**src/rtl/layer_seq_ctrl.sv**
```systemverilog
// layer_seq_ctrl: sequences load/layer engine handshakes per layer.
// Define LAYER_SEQ_CTRL_ACK_TIMEOUT_EN to enable the busy-ack watchdog.
//
// Ports:
//   clk, rst_n            clock, async active-low reset
//   start, abort          run request (level), cancel current run
//   num_layers            layer count, latched on accepted start
//   valid_ctrl_busy       load-engine busy
//   layer_ctrl_busy       layer-engine busy
//   mode                  0 IDLE, 1 LOAD, 2 LAYER, 3 DONE
//   layer_idx             current layer index
//   start_weights/input/valid_pipeline, start_layering  1-cycle pulses
//   busy, done, err       not-idle, run-complete pulse, sticky watchdog
module layer_seq_ctrl #(
  parameter int LAYER_W         = 4,
  parameter int ACK_TIMEOUT_CYC = 16
) (
  input  logic               clk,
  input  logic               rst_n,
  input  logic               start,
  input  logic               abort,
  input  logic [LAYER_W-1:0] num_layers,
  input  logic               valid_ctrl_busy,
  input  logic               layer_ctrl_busy,
  output logic [2:0]         mode,
  output logic [LAYER_W-1:0] layer_idx,
  output logic               start_weights,
  output logic               start_input,
  output logic               start_valid_pipeline,
  output logic               start_layering,
  output logic               busy,
  output logic               done,
  output logic               err
);

  typedef enum logic [2:0] {
    S_IDLE,
    S_ISSUE_LOAD,
    S_WAIT_LOAD_ON,
    S_WAIT_LOAD_OFF,
    S_ISSUE_LAYER,
    S_WAIT_LAY_ON,
    S_WAIT_LAY_OFF,
    S_DONE
  } state_t;

  localparam logic [LAYER_W-1:0] IDX_MAX = '1;

  state_t             state, state_n;
  logic [LAYER_W-1:0] cnt_q, cnt_n;
  logic [LAYER_W-1:0] idx_n;
  logic               ld_n;
  logic               lay_n;
  logic               done_n;

`ifdef LAYER_SEQ_CTRL_ACK_TIMEOUT_EN
  localparam int WD_W = $clog2(ACK_TIMEOUT_CYC + 1);
  localparam logic [WD_W-1:0] WD_LAST = WD_W'(ACK_TIMEOUT_CYC - 1);

  logic [WD_W-1:0] wd_q, wd_n;
  logic            err_q, err_n;
`endif

  function automatic logic [2:0] mode_of(state_t s);
    logic [2:0] m;
    m = 3'd0;
    unique case (s)
      S_ISSUE_LOAD,
      S_WAIT_LOAD_ON,
      S_WAIT_LOAD_OFF: m = 3'd1;
      S_ISSUE_LAYER,
      S_WAIT_LAY_ON,
      S_WAIT_LAY_OFF:  m = 3'd2;
      S_DONE:          m = 3'd3;
      default:         m = 3'd0;
    endcase
    return m;
  endfunction

  always_comb begin
    state_n = state;
    cnt_n   = cnt_q;
    idx_n   = layer_idx;
    ld_n    = 1'b0;
    lay_n   = 1'b0;
    done_n  = 1'b0;
`ifdef LAYER_SEQ_CTRL_ACK_TIMEOUT_EN
    wd_n    = wd_q;
    err_n   = err_q;
`endif
    // Abort wins over every other transition, watchdog included.
    if (abort && state != S_IDLE) begin
      state_n = S_IDLE;
    end else begin
      unique case (state)
        S_IDLE: begin
          if (start && !valid_ctrl_busy && !layer_ctrl_busy) begin
            cnt_n = num_layers;
            idx_n = '0;
`ifdef LAYER_SEQ_CTRL_ACK_TIMEOUT_EN
            err_n = 1'b0;
`endif
            state_n = (num_layers == '0) ? S_DONE : S_ISSUE_LOAD;
          end
        end
        S_ISSUE_LOAD: begin
          ld_n    = 1'b1;
          state_n = S_WAIT_LOAD_ON;
`ifdef LAYER_SEQ_CTRL_ACK_TIMEOUT_EN
          wd_n    = '0;
`endif
        end
        S_WAIT_LOAD_ON: begin
          if (valid_ctrl_busy) begin
            state_n = S_WAIT_LOAD_OFF;
          end
`ifdef LAYER_SEQ_CTRL_ACK_TIMEOUT_EN
          else if (wd_q == WD_LAST) begin
            err_n   = 1'b1;
            state_n = S_IDLE;
          end else begin
            wd_n = wd_q + 1'b1;
          end
`endif
        end
        S_WAIT_LOAD_OFF: begin
          if (!valid_ctrl_busy) state_n = S_ISSUE_LAYER;
        end
        S_ISSUE_LAYER: begin
          lay_n   = 1'b1;
          state_n = S_WAIT_LAY_ON;
`ifdef LAYER_SEQ_CTRL_ACK_TIMEOUT_EN
          wd_n    = '0;
`endif
        end
        S_WAIT_LAY_ON: begin
          if (layer_ctrl_busy) begin
            state_n = S_WAIT_LAY_OFF;
          end
`ifdef LAYER_SEQ_CTRL_ACK_TIMEOUT_EN
          else if (wd_q == WD_LAST) begin
            err_n   = 1'b1;
            state_n = S_IDLE;
          end else begin
            wd_n = wd_q + 1'b1;
          end
`endif
        end
        S_WAIT_LAY_OFF: begin
          if (!layer_ctrl_busy) begin
            if (layer_idx == cnt_q - 1'b1) begin
              state_n = S_DONE;
            end else begin
              // Saturate rather than wrap the index.
              if (layer_idx != IDX_MAX) idx_n = layer_idx + 1'b1;
              state_n = S_ISSUE_LOAD;
            end
          end
        end
        S_DONE: begin
          done_n  = 1'b1;
          state_n = S_IDLE;
        end
        default: state_n = S_IDLE;
      endcase
    end
  end

  always_ff @(posedge clk or negedge rst_n) begin
    if (!rst_n) begin
      state                <= S_IDLE;
      cnt_q                <= '0;
      layer_idx            <= '0;
      mode                 <= 3'd0;
      busy                 <= 1'b0;
      done                 <= 1'b0;
      start_weights        <= 1'b0;
      start_input          <= 1'b0;
      start_valid_pipeline <= 1'b0;
      start_layering       <= 1'b0;
    end else begin
      state                <= state_n;
      cnt_q                <= cnt_n;
      layer_idx            <= idx_n;
      mode                 <= mode_of(state_n);
      busy                 <= (state_n != S_IDLE);
      done                 <= done_n;
      start_weights        <= ld_n;
      start_input          <= ld_n;
      start_valid_pipeline <= ld_n;
      start_layering       <= lay_n;
    end
  end

`ifdef LAYER_SEQ_CTRL_ACK_TIMEOUT_EN
  always_ff @(posedge clk or negedge rst_n) begin
    if (!rst_n) begin
      wd_q  <= '0;
      err_q <= 1'b0;
    end else begin
      wd_q  <= wd_n;
      err_q <= err_n;
    end
  end

  assign err = err_q;
`else
  assign err = 1'b0;
`endif

endmodule

```
**config.mk**
```make
export PLATFORM = ihp-sg13g2
export DESIGN_NAME = layer_seq_ctrl
export DESIGN_NICKNAME = d
export VERILOG_FILES = /design/src/rtl/layer_seq_ctrl.sv
export SDC_FILE = /design/constraint.sdc
export NUM_CORES = 1
export LEC_CHECK = 0
export BUFFER_PORTS_ARGS = -buffer_cell sg13g2_buf_2
export CAP_MARGIN = 30
export CORE_UTILIZATION = 25
export CTS_BUF_LIST = sg13g2_buf_2 sg13g2_buf_4 sg13g2_buf_8
export DETAILED_ROUTE_END_ITERATION = 10
export PLACE_DENSITY_LB_ADDON = 0.1
export SKIP_CTS_REPAIR_TIMING = 1
export SLEW_MARGIN = 15
export SYNTH_ARGS = -nofsm -noshare
export SYNTH_HDL_FRONTEND = slang
export SYNTH_SLANG_ARGS = --single-unit
export TNS_END_PERCENT = 50
```
**constraint.sdc**
```tcl
create_clock -name clk -period 3.3 [get_ports clk]
set_clock_uncertainty 0.05 [all_clocks]
set_input_delay 0 -clock clk [delete_from_list [all_inputs] [get_ports clk]]
set_output_delay 0 -clock clk [all_outputs]
set_load 0.1 [all_outputs]
```
### After elaboration in Yosys (flattened, before gate mapping)

Cells that the tools add are included.

| operators by class | value |
|---|---|
| muxes and demuxes | 21 |
| reductions and logical operators | 14 |
| $add $sub $neg | 2 |
| bitwise operators | 1 |
| equality and inequality tests | 20 |

Operators with widths:

| kind | number |
|---|---|
| equality test 3 bit, second input constant | 8 |
| 2-to-1 mux 3 bit | 8 |
| case mux 3 bit (8 select lines) | 1 |
| 2-to-1 mux 4 bit | 4 |
| equality test 3 x 2 -> 1 bit, second input constant | 4 |
| != test 2 bit, second input constant | 4 |
| case mux 4 bit (2 select lines) | 1 |
| equality test 3 x 1 -> 1 bit, second input constant | 2 |
| 2-to-1 mux 1 bit | 6 |
| case mux 2 bit (3 select lines) | 1 |
| AND reduction 6 bit | 1 |
| nonzero test 3 bit | 2 |
| OR reduction 3 bit | 2 |
| adder 4 x 1 -> 4 bit, second input constant | 1 |
| equality test 4 bit | 1 |
| logical NOT 4 bit | 1 |
| != test 4 bit, second input constant | 1 |
| subtractor 4 x 1 -> 4 bit, second input constant | 1 |
| logical AND 1 bit | 3 |
| logical NOT 3 bit | 1 |
| AND reduction 3 bit | 1 |
| logical NOT 1 bit | 2 |
| nonzero test 2 bit | 1 |
| NOT 1 bit | 1 |

| word-level totals | value |
|---|---|
| input port bits | 10 |
| logic and storage cells | 66 |
| flip-flop bits (word level) | 18 |
| output and inout port bits | 14 |

### Depth between registers and ports, before layout

Gate-level depths: netlist of the first run.

| logic depth | value |
|---|---|
| depth in word-level cells | 9 |
| mapped depth | 8 |
| gate-level depth less buffers | 6 |

### Worst setup path before layout of the first run

No wires, ideal clock.

| path | value |
|---|---|
| kind | flip-flop to flip-flop |
| from | reg layer_idx[2] |
| to | reg layer_idx[0] |
| data arrival time | 1.372 ns |
| setup slack | 1.761 ns |
| buffers on the path | 0 |
| cell stages (with the launch flop) | 7 |
| data required time | 3.133 ns |
| cells stage by stage | dfrbpq_1 > xnor2_1 > mux2_1 > o21ai_1 > a221oi_1 > and2_1 > a21o_1 |

| between the ends | value |
|---|---|
| longest elaborated chain between the ends | 3 |
| elaborated cells on any way between the ends | 5 |
| those cells by class | eq/ne: 4; reduce/logical: 1 |

Ends and longest elaborated chain:

| what | RTL line | RTL |
|---|---|---|
| from (decl) | 26 | `output logic [LAYER_W-1:0] layer_idx,` |
| from (signal assigned) | 184 | `layer_idx <= idx_n;` |
| != test 4 bit or equality test 4 bit (tied branches) | 155, 151 |  |
| != test 2 bit (no line) | -- |  |
| AND reduction 6 bit (no line) * | -- |  |

Every way passes the cells marked *; elsewhere a longest branch is shown, timed or not.
A chain may end at the register's enable or synchronous reset.

### Worst setup path in the final report of the first run

| path | value |
|---|---|
| from | reg state[0] |
| to | reg layer_idx[0] |

| between the ends | value |
|---|---|
| longest elaborated chain between the ends | 4 |
| elaborated cells on any way between the ends | 12 |
| those cells by class | eq/ne: 5; mux: 1; bitwise: 1; reduce/logical: 5 |

Ends and longest elaborated chain:

| what | RTL line | RTL |
|---|---|---|
| from (decl) | 49 | `state_t state, state_n;` |
| from (signal assigned) | 182 | `state <= state_n;` |
| branches (longest 4 deep; another with AND reduction 6 bit) | -- |  |

Parallel ways; which one is timed is not known.

==> flow_metrics.tcl, run 1 <==
set metrics [dict create \
    synthTopCellsByArea "dfrbpq_1, nor2_1, a21oi_1" \
    synth_most_common_cell "dfrbpq_1" \
    ys_types 27 \
    startpoint "state[0]" \
    worstSkewPairLatency_ns 0.18 \
    final_nets 145 \
    rr_worst_depth 6 \
    fin_crit_sh 0.4704 \
    tritoncts "done" \
    cts_buffers 5 \
    rsz0062_at_grt "no" \
    wl_per_cell_um 23.53 \
    grt_usage 0.03429 \
    hold_class "input port to flip-flop" \
    drv_cap 0 \
    r2r-start "state[0]" \
    via_count 775 \
    cts_sinks 16 \
    yosysTopAreaCellShare 0.4650 \
    io_buffers 21 \
    ys_seq_elements 16 \
    drive_gt1_frac 0.2331 \
    netlist_area_sq_mm 0.001686 \
    placementRows 21 \
    clock.fmax_ghz 0.6442 \
    setup_viol 0 \
    crit_type "flip-flop to flip-flop" \
    worst_setup_path_end_kind "flip-flop" \
    synth_xor_area_frac 0.02583 \
    crit_fanout 7 \
    outcome "completed" \
    ys_seq_area_frac 0.4650 \
    hold_viol 0 \
    start_kind "flip-flop" \
    avgSynthCellArea_sq_um 16.21 \
    syn2layout_area_growth_pct 16.47 \
    post-synth-top-area-cell "dfrbpq_1" \
    p_leak_nw 289.0 \
    hp-start "layer_ctrl_busy" \
    root_buffer "buf_4" \
    synth_comb_area_leader "simple AND/OR/NAND/NOR gates" \
    grt_overflow_total 0 \
    cp.arrival_ns 1.57 \
    max_slew_margin 0.8628 \
    final_util 0.3031 \
    die_h_um 117.1 \
    synth_commonest_cells "dfrbpq_1, nor2_1, a21oi_1, inv_1, nand2_1" \
    grt_first_pass_wirelength_um 5090 \
    synth.area.mux_share 0.05813 \
    drcViolationCount 0 \
    die_area_sq_mm 0.01371 \
    initialDrtViolationCount 34 \
    totalWireLength_um 3129 \
    drt-metal2-wl_um 1574 \
    drv_fanout 0 \
    worstHoldPathCells 4 \
    clk_pin_slew_worst_paths_ns 0.04 \
    drv_slew 0 \
    crit_required_ns 3.31 \
    dp_hpwl_um 2499 \
    yosys_warnings 1 \
    p_per_area_mw_per_mm2 447.4 \
    antenna_left 0 \
    finalCriticalPeriod_ns 1.552 \
    synthSimpleGateAreaFrac 0.2164 \
    initial_utilization 0.2602 \
    die_w_um 117.1 \
    wl_metal4_um 12 \
    routed_via_density 5.827 \
    netlist_instances 104 \
    antenna_found_initial 0 \
    antenna_cells 0 \
    grt_max_degree 9 \
    nWellTaps 0 \
    vdd_drop_max_mv 4.297 \
    synth_compound_area_frac 0.1367 \
    drt_first_pass_iters 4 \
    finalSetupTns_ns 0 \
    fin_cells 133 \
    whs_ns 0.01395 \
    dp_cells 122 \
    cts_max_level 2 \
    core_sq_mm 0.006477 \
    tightest_slew_ns 0.3440 \
    place.gp.congestion 0.4921 \
    route.metal3.wl_um 1542 \
    synth_ff_type "dfrbpq_1" \
    pin_count 24 \
    grt_pass1_vias 821 \
    clock_path_buffers 2 \
]
critical path: stages (launching register included):
cell and delay [ns]:
dfrbpq_1 0.23, nor3_2 0.13, nand3_1 0.31, a21o_1 0.18, a221oi_1 0.23, and2_1 0.19
a21o_1 0.12
worst paths after layout:
kind                            slack (ns)                   end
min in group asynchronous             0.31              state[0]
worst min-delay path                  0.01               mode[0]
worst min register to register        0.29          layer_idx[3]
max in group asynchronous             2.59  start_valid_pipeline
worst max-delay path                  1.75          layer_idx[0]
worst max register to register        1.75          layer_idx[0]
metrics by stage:
stage	cell area [sq um]	power (mW)	worst slack, ns
6_report	1963	0.8783	1.748
5_1_grt	1963	0.9312	1.622
4_1_cts	1865	0.8806	1.750
3_5_place_dp	1793	0.7803	1.788
3_3_place_gp	1793	0.7841	1.848
2_1_floorplan	1693	0.7318	1.761
cell type report:
class	instances	area [sq um]
tie	2	14.52
multi-input combinational	72	736.6
timing repair buffer	31	317.5
sequential	16	783.8
inverter	7	38.10
clock buffer	5	72.58
fill	447	4514
cell usage in the layout (no fill, tap or decap):
cell,count
nand4_1,1
a21o_1,5
buf_2,21
and2_1,3
nand3_1,3
nor4_1,1
mux2_1,1
buf_4,5
nor2_1,13
xnor2_1,3
mux2_2,4
inv_1,7
and3_1,1
a221oi_1,2
buf_1,4
tielo,2
nand2b_1,5
nor3_1,4
a21oi_1,10
nand3b_1,1
nor3_2,1
dfrbpq_1,16
dlygate4sd3_1,6
nor2b_1,3
a22oi_1,1
o21ai_1,4
nand2_1,6
power by group:
part | internal [mW] | total, mW | switching (mW)
combinational | 0.122 | 0.378 | 0.257
clock | 0.0554 | 0.0969 | 0.0413
sequential | 0.363 | 0.403 | 0.0400
registers in the layout, summed over array words and instances, names as in the netlist:
| register | cells |
|---|---|
| cnt_q | 4 |
| layer_idx | 4 |
| mode | 2 |
| state | 2 |
| busy | 1 |
| done | 1 |
| start_layering | 1 |
| start_valid_pipeline | 1 |
cell families (layout without fill, tap and decap cells):
kind of cell    after synthesis  count (layout)
other cells                   1               2
compound gates               22              22
buf+inv                      15              43
flops                        16              16
xor+xnor                      3               3
mux                           5               5
simple gates                 42              42
layer usage:
metal	share of wire	GRT usage
Metal5	0	0
Metal4	0.0038	0
Metal3	0.49	0.06062
Metal2	0.50	0.07855
No activity file was read; power rests on OpenSTA's default activity.
==> inputs of run 2 (changes only) <==
--- a/config.mk
+++ b/config.mk
@@ -5,6 +5,7 @@
 export SDC_FILE = /design/constraint.sdc
 export NUM_CORES = 1
 export LEC_CHECK = 0
+export ABC_AREA = 1
 export BUFFER_PORTS_ARGS = -buffer_cell sg13g2_buf_2
 export CAP_MARGIN = 30
 export CORE_UTILIZATION = 25
==> constraint.sdc (replaced) <==
create_clock -name clk -period 1.3 [get_ports clk]
set_clock_uncertainty 0.05 [all_clocks]
set_input_delay 0 -clock clk [delete_from_list [all_inputs] [get_ports clk]]
set_output_delay 0 -clock clk [all_outputs]
set_load 0.1 [all_outputs]
==> flow_metrics.tcl, run 2 <==
set metrics [dict create \
    drt_first_pass_iters 4 \
    worstSkewPairLatency_ns 0.19 \
    postLayoutSetupSlackWorst_ns 0.1585 \
    drv_cap 0 \
    ys_seq_elements 16 \
    place.gp.congestion 0.4545 \
    hold_class "input port to flip-flop" \
    grt_pass1_vias 931 \
    hp-start "valid_ctrl_busy" \
    fin_crit_sh 0.8781 \
    outcome "completed" \
    dpl_cell_area_sq_mm 0.001978 \
    whs_ns 0.1429 \
    r2r-start "cnt_q[1]" \
    final.fill_count 495 \
    dp_hpwl_um 2711 \
    grt_max_degree 9 \
    via_count 873 \
    crit_fanout 4 \
    die_w_um 119.8 \
    stdcell_area_sq_mm 0.002175 \
    totalWireLength_um 3420 \
    root_buffer "buf_4" \
    drv_slew 0 \
    startpoint "cnt_q[1]" \
    clk_pin_slew_worst_paths_ns 0.04 \
    routed_via_density 5.259 \
    nWellTaps 0 \
    fin_cells 166 \
    antenna_left 0 \
    tritoncts "done" \
    antenna_cells 0 \
    setup_viol 0 \
    yosys_warnings 1 \
    pin_count 24 \
    wl_per_cell_um 20.60 \
    r2r_slack_ns 0.16 \
    cts_max_level 2 \
    initialDrtViolationCount 32 \
    die_area_sq_mm 0.01435 \
    ys_types 24 \
    ys_seq_area_frac 0.4359 \
    layout_common_cells "buf_2, nand2_1, inv_1, dfrbpq_1, nor2_1" \
    yosysTopAreaCellShare 0.4359 \
    start_kind "flip-flop" \
    final_nets 175 \
    top_regs "cnt_q: 4 flops, layer_idx: 4 flops" \
    vdd_drop_max_mv 12.60 \
    netlist_area_sq_mm 0.001798 \
    grt_overflow_total 0 \
    initial_utilization 0.2559 \
    syn2layout_area_growth_pct 20.99 \
    netlist_instances 131 \
    io_buffers 21 \
    dp_cells 152 \
    max_slew_margin 0.9057 \
    finalSetupTns_ns 0 \
    drcViolationCount 0 \
    die_h_um 119.8 \
    p_per_area_mw_per_mm2 1106 \
    clock.fmax_ghz 0.8761 \
    synth_ff_type "dfrbpq_1" \
    grt_usage 0.03597 \
    synth_most_common_cell "nand2_1" \
    cts_buffers 5 \
    rsz0062_at_grt "no" \
    synthTopCellsByArea "dfrbpq_1, nand2_1, inv_1" \
    finalCriticalPeriod_ns 1.141 \
    grt_first_pass_wirelength_um 5594 \
    core_sq_mm 0.007025 \
    synth_commonest_cells "nand2_1, inv_1, dfrbpq_1, nor2_1, nand3_1" \
    antenna_found_initial 0 \
    crit_required_ns 1.32 \
    drv_fanout 0 \
    worst_setup_path_end_kind "flip-flop" \
    clock_path_buffers 2 \
    placementRows 22 \
    hold_viol 0 \
    cp.arrival_ns 1.17 \
    place_worst_setup_slack_ns 0.1708 \
    mostFrequentLayoutCell "buf_2" \
    post-synth-top-area-cell "dfrbpq_1" \
    crit_type "flip-flop to flip-flop" \
    cts_sinks 16 \
    tightest_slew_ns 0.2363 \
    p_leak_nw 309.1 \
    avgSynthCellArea_sq_um 13.73 \
    drive_gt1_frac 0.3012 \
]
run 2: cell count changes after synthesis, moves of 3 or more:
cell,change
nand2_2,+4
inv_4,+3
nand2b_1,-4
nor2_1,-3
nand2_1,+16
nand3_1,+6
nor2_2,+6
mux2_2,-4
a21o_1,-5
and2_1,-3
inv_1,+11
a21oi_1,-3
run 2: worst paths after layout:
check	depth (start not counted)	to
setup reg to reg	11	mode[0]
hold reg to reg	2	done
min in group asynchronous	2	mode[1]
setup / recovery	11	mode[0]
max in group asynchronous	3	layer_idx[1]
hold / removal	5	state[0]
run 2: layout make-up:
type | count | area (sq um) | area share
flip-flops and latches | 16 | 789.3 | 0.3628
inverters | 23 | 145.2 | 0.06672
repair buffers | 32 | 324.8 | 0.1493
tie cells | 2 | 14.52 | 0.006672
multi-input cells | 85 | 802.0 | 0.3686
clock buffers | 8 | 99.79 | 0.04587
run 2: kinds of logic after synthesis:
family,synth area share
compound gates,0.07261
xor+xnor,0.05651
buf+inv,0.1140
flops,0.4359
mux,0.01009
other cells,0.004036
simple gates,0.3068
run 2: where the power goes:
part,internal [mW],switching (mW),total [mW]
clock,0.185,0.133,0.319
sequential,0.915,0.0984,1.01
combinational,0.341,0.732,1.07
total,1.44,0.964,2.41
run 2: layer usage:
metal	wire length, um	vias to the layer above	global-route usage
Metal1	-	481	-
Metal2	1903	384	0.08952
Metal4	28	0	0
Metal3	1488	8	0.05805
Metal5	0	-	0
run 2: stage by stage:
stage            util  power, mW
3_5_place_dp   0.2815      2.085
5_1_grt        0.3097      2.558
4_1_cts        0.2957      2.416
3_3_place_gp   0.2815      2.103
2_1_floorplan       -      1.889
6_report       0.3097      2.406
run 2: critical path, stage by stage (launching register included):
cell and delay [ns]:
dfrbpq_1 0.22, nor2_2 0.09, nand2_2 0.08, xor2_1 0.12, nor2_1 0.06, nand2_1 0.06, nand2_1 0.05, nand2_2 0.06
nand3_1 0.06, nand2_2 0.08, nor2_2 0.07, nor2_2 0.03
==> inputs of run 3 (changes only) <==
--- a/config.mk
+++ b/config.mk
@@ -12,6 +12,7 @@
 export CTS_BUF_LIST = sg13g2_buf_2 sg13g2_buf_4 sg13g2_buf_8
 export DETAILED_ROUTE_END_ITERATION = 10
 export PLACE_DENSITY_LB_ADDON = 0.1
+export REMOVE_ABC_BUFFERS = 1
 export SKIP_CTS_REPAIR_TIMING = 1
 export SLEW_MARGIN = 15
 export SYNTH_ARGS = -nofsm -noshare
==> flow_metrics.tcl, run 3 (same netlist as run 2, synthesis figures left out) <==
set metrics [dict create \
    cp.arrival_ns 1.20 \
    p_per_area_mw_per_mm2 1096 \
    rsz0062_at_grt "no" \
    die_area_sq_mm 0.01435 \
    drv_slew 0 \
    io_buffers 21 \
    mostFrequentLayoutCell "nand2_1" \
    busiest_layer "Metal2" \
    start_kind "flip-flop" \
    initialDrtViolationCount 37 \
    layout_common_cells "nand2_1, buf_2, inv_1, dfrbpq_1, nor2_1" \
    antenna_found_initial 0 \
    final_nets 174 \
    cts_sinks 16 \
    fin_crit_sh 0.9108 \
    cts_max_level 2 \
    outcome "completed" \
    drv_cap 0 \
    placementRows 22 \
    grt_overflow_total 0 \
    crit_type "flip-flop to flip-flop" \
    via_count 851 \
    initial_utilization 0.2559 \
    pin_count 24 \
    clock.fmax_ghz 0.8445 \
    top_regs "cnt_q: 4 flops, layer_idx: 4 flops" \
    hold_class "input port to flip-flop" \
    setup_viol 0 \
    use_metal4 0 \
    drcViolationCount 0 \
    grt_max_degree 9 \
    p_leak_nw 312.3 \
    crit_required_ns 1.32 \
    fin_cells 162 \
    crit_fanout 4 \
    hold_viol 0 \
    drt_first_pass_iters 4 \
    clock_path_buffers 2 \
    place.gp.congestion 0.4551 \
    vdd_drop_max_mv 5.118 \
    root_buffer "buf_4" \
    tightest_slew_ns 0.2333 \
    grt_usage 0.03345 \
    die_w_um 119.8 \
    antenna_cells 0 \
    power_mw 2.331 \
    antenna_left 0 \
    metal3_usage 0.05048 \
    finalCriticalPeriod_ns 1.184 \
    dp_hpwl_um 2683 \
    drv_fanout 0 \
    totalWireLength_um 3206 \
    grt_first_pass_wirelength_um 5212 \
    worst_setup_path_end_kind "flip-flop" \
    routed_via_density 5.253 \
    tritoncts "done" \
    syn2layout_area_growth_pct 18.26 \
    die_h_um 119.8 \
    nWellTaps 0 \
    grt_pass1_vias 919 \
    drive_gt1_frac 0.2716 \
    dp_cells 152 \
    core_sq_mm 0.007025 \
    worstSkewPairLatency_ns 0.18 \
    clk_pin_slew_worst_paths_ns 0.04 \
    globalRoutemetal2Util 0.08785 \
    max_slew_margin 0.9070 \
    cts_buffers 5 \
    wl_per_cell_um 19.79 \
]
-- run 3: worst max-delay path, stage by stage, from the launching register on --
cell and delay [ns]:
dfrbpq_1 0.24, inv_4 0.05, nor2_1 0.08, nor2b_1 0.12, nor2_1 0.06, nor2_1 0.06, nand2_1 0.06, nand2_1 0.05
nand2_2 0.06, nand3_1 0.06, nand2_2 0.08, nor2_2 0.07, nor2_2 0.03
-- run 3: worst paths after layout --
check,to,slack (ns),from,depth (start not counted)
min in group asynchronous,layer_idx[1],0.20,rst_n,2
worst max-delay path,mode[0],0.12,layer_idx[0],12
worst max register to register,mode[0],0.12,layer_idx[0],12
max in group asynchronous,layer_idx[0],0.98,rst_n,2
worst min register to register,done,0.26,mode[1],2
worst min-delay path,layer_idx[0],0.14,layer_ctrl_busy,6
-- run 3: final cells by class --
type,count,area [sq um]
timing repair buffer,31,308.4
inverter,23,145.2
tie,2,14.52
sequential,16,783.8
clock buffer,5,72.58
fill,494,4899
multi-input combinational,85,802.0
-- run 3: where the power goes --
| group | switching (mW) | internal, mW | total [mW] |
|---|---|---|---|
| sequential | 0.0950 | 0.911 | 1.01 |
| combinational | 0.735 | 0.339 | 1.07 |
| clock | 0.110 | 0.141 | 0.251 |
-- run 3: per-layer routing --
layer	up-vias	wire length, um
Metal1	475	-
Metal2	368	1875
Metal3	8	1291
Metal4	0	38
Metal5	-	0
-- run 3: through the flow --
| stage | setup TNS (ns) | worst slack (ns) | area, sq um | utilization | hold WS, ns |
|---|---|---|---|---|---|
| after floorplan | -0.4438 | -0.08626 | 1745 | - | 0.005853 |
| after global placement | 0 | 0.1276 | 1972 | 0.2807 | 0.1011 |
| after detailed placement | 0 | 0.1180 | 1972 | 0.2807 | 0.1044 |
| after CTS | 0 | 0.1146 | 2045 | 0.2911 | -0.09000 |
| after global routing | 0 | 0.01271 | 2126 | 0.3027 | 0.1606 |
| final | 0 | 0.1159 | 2126 | 0.3027 | 0.1414 |
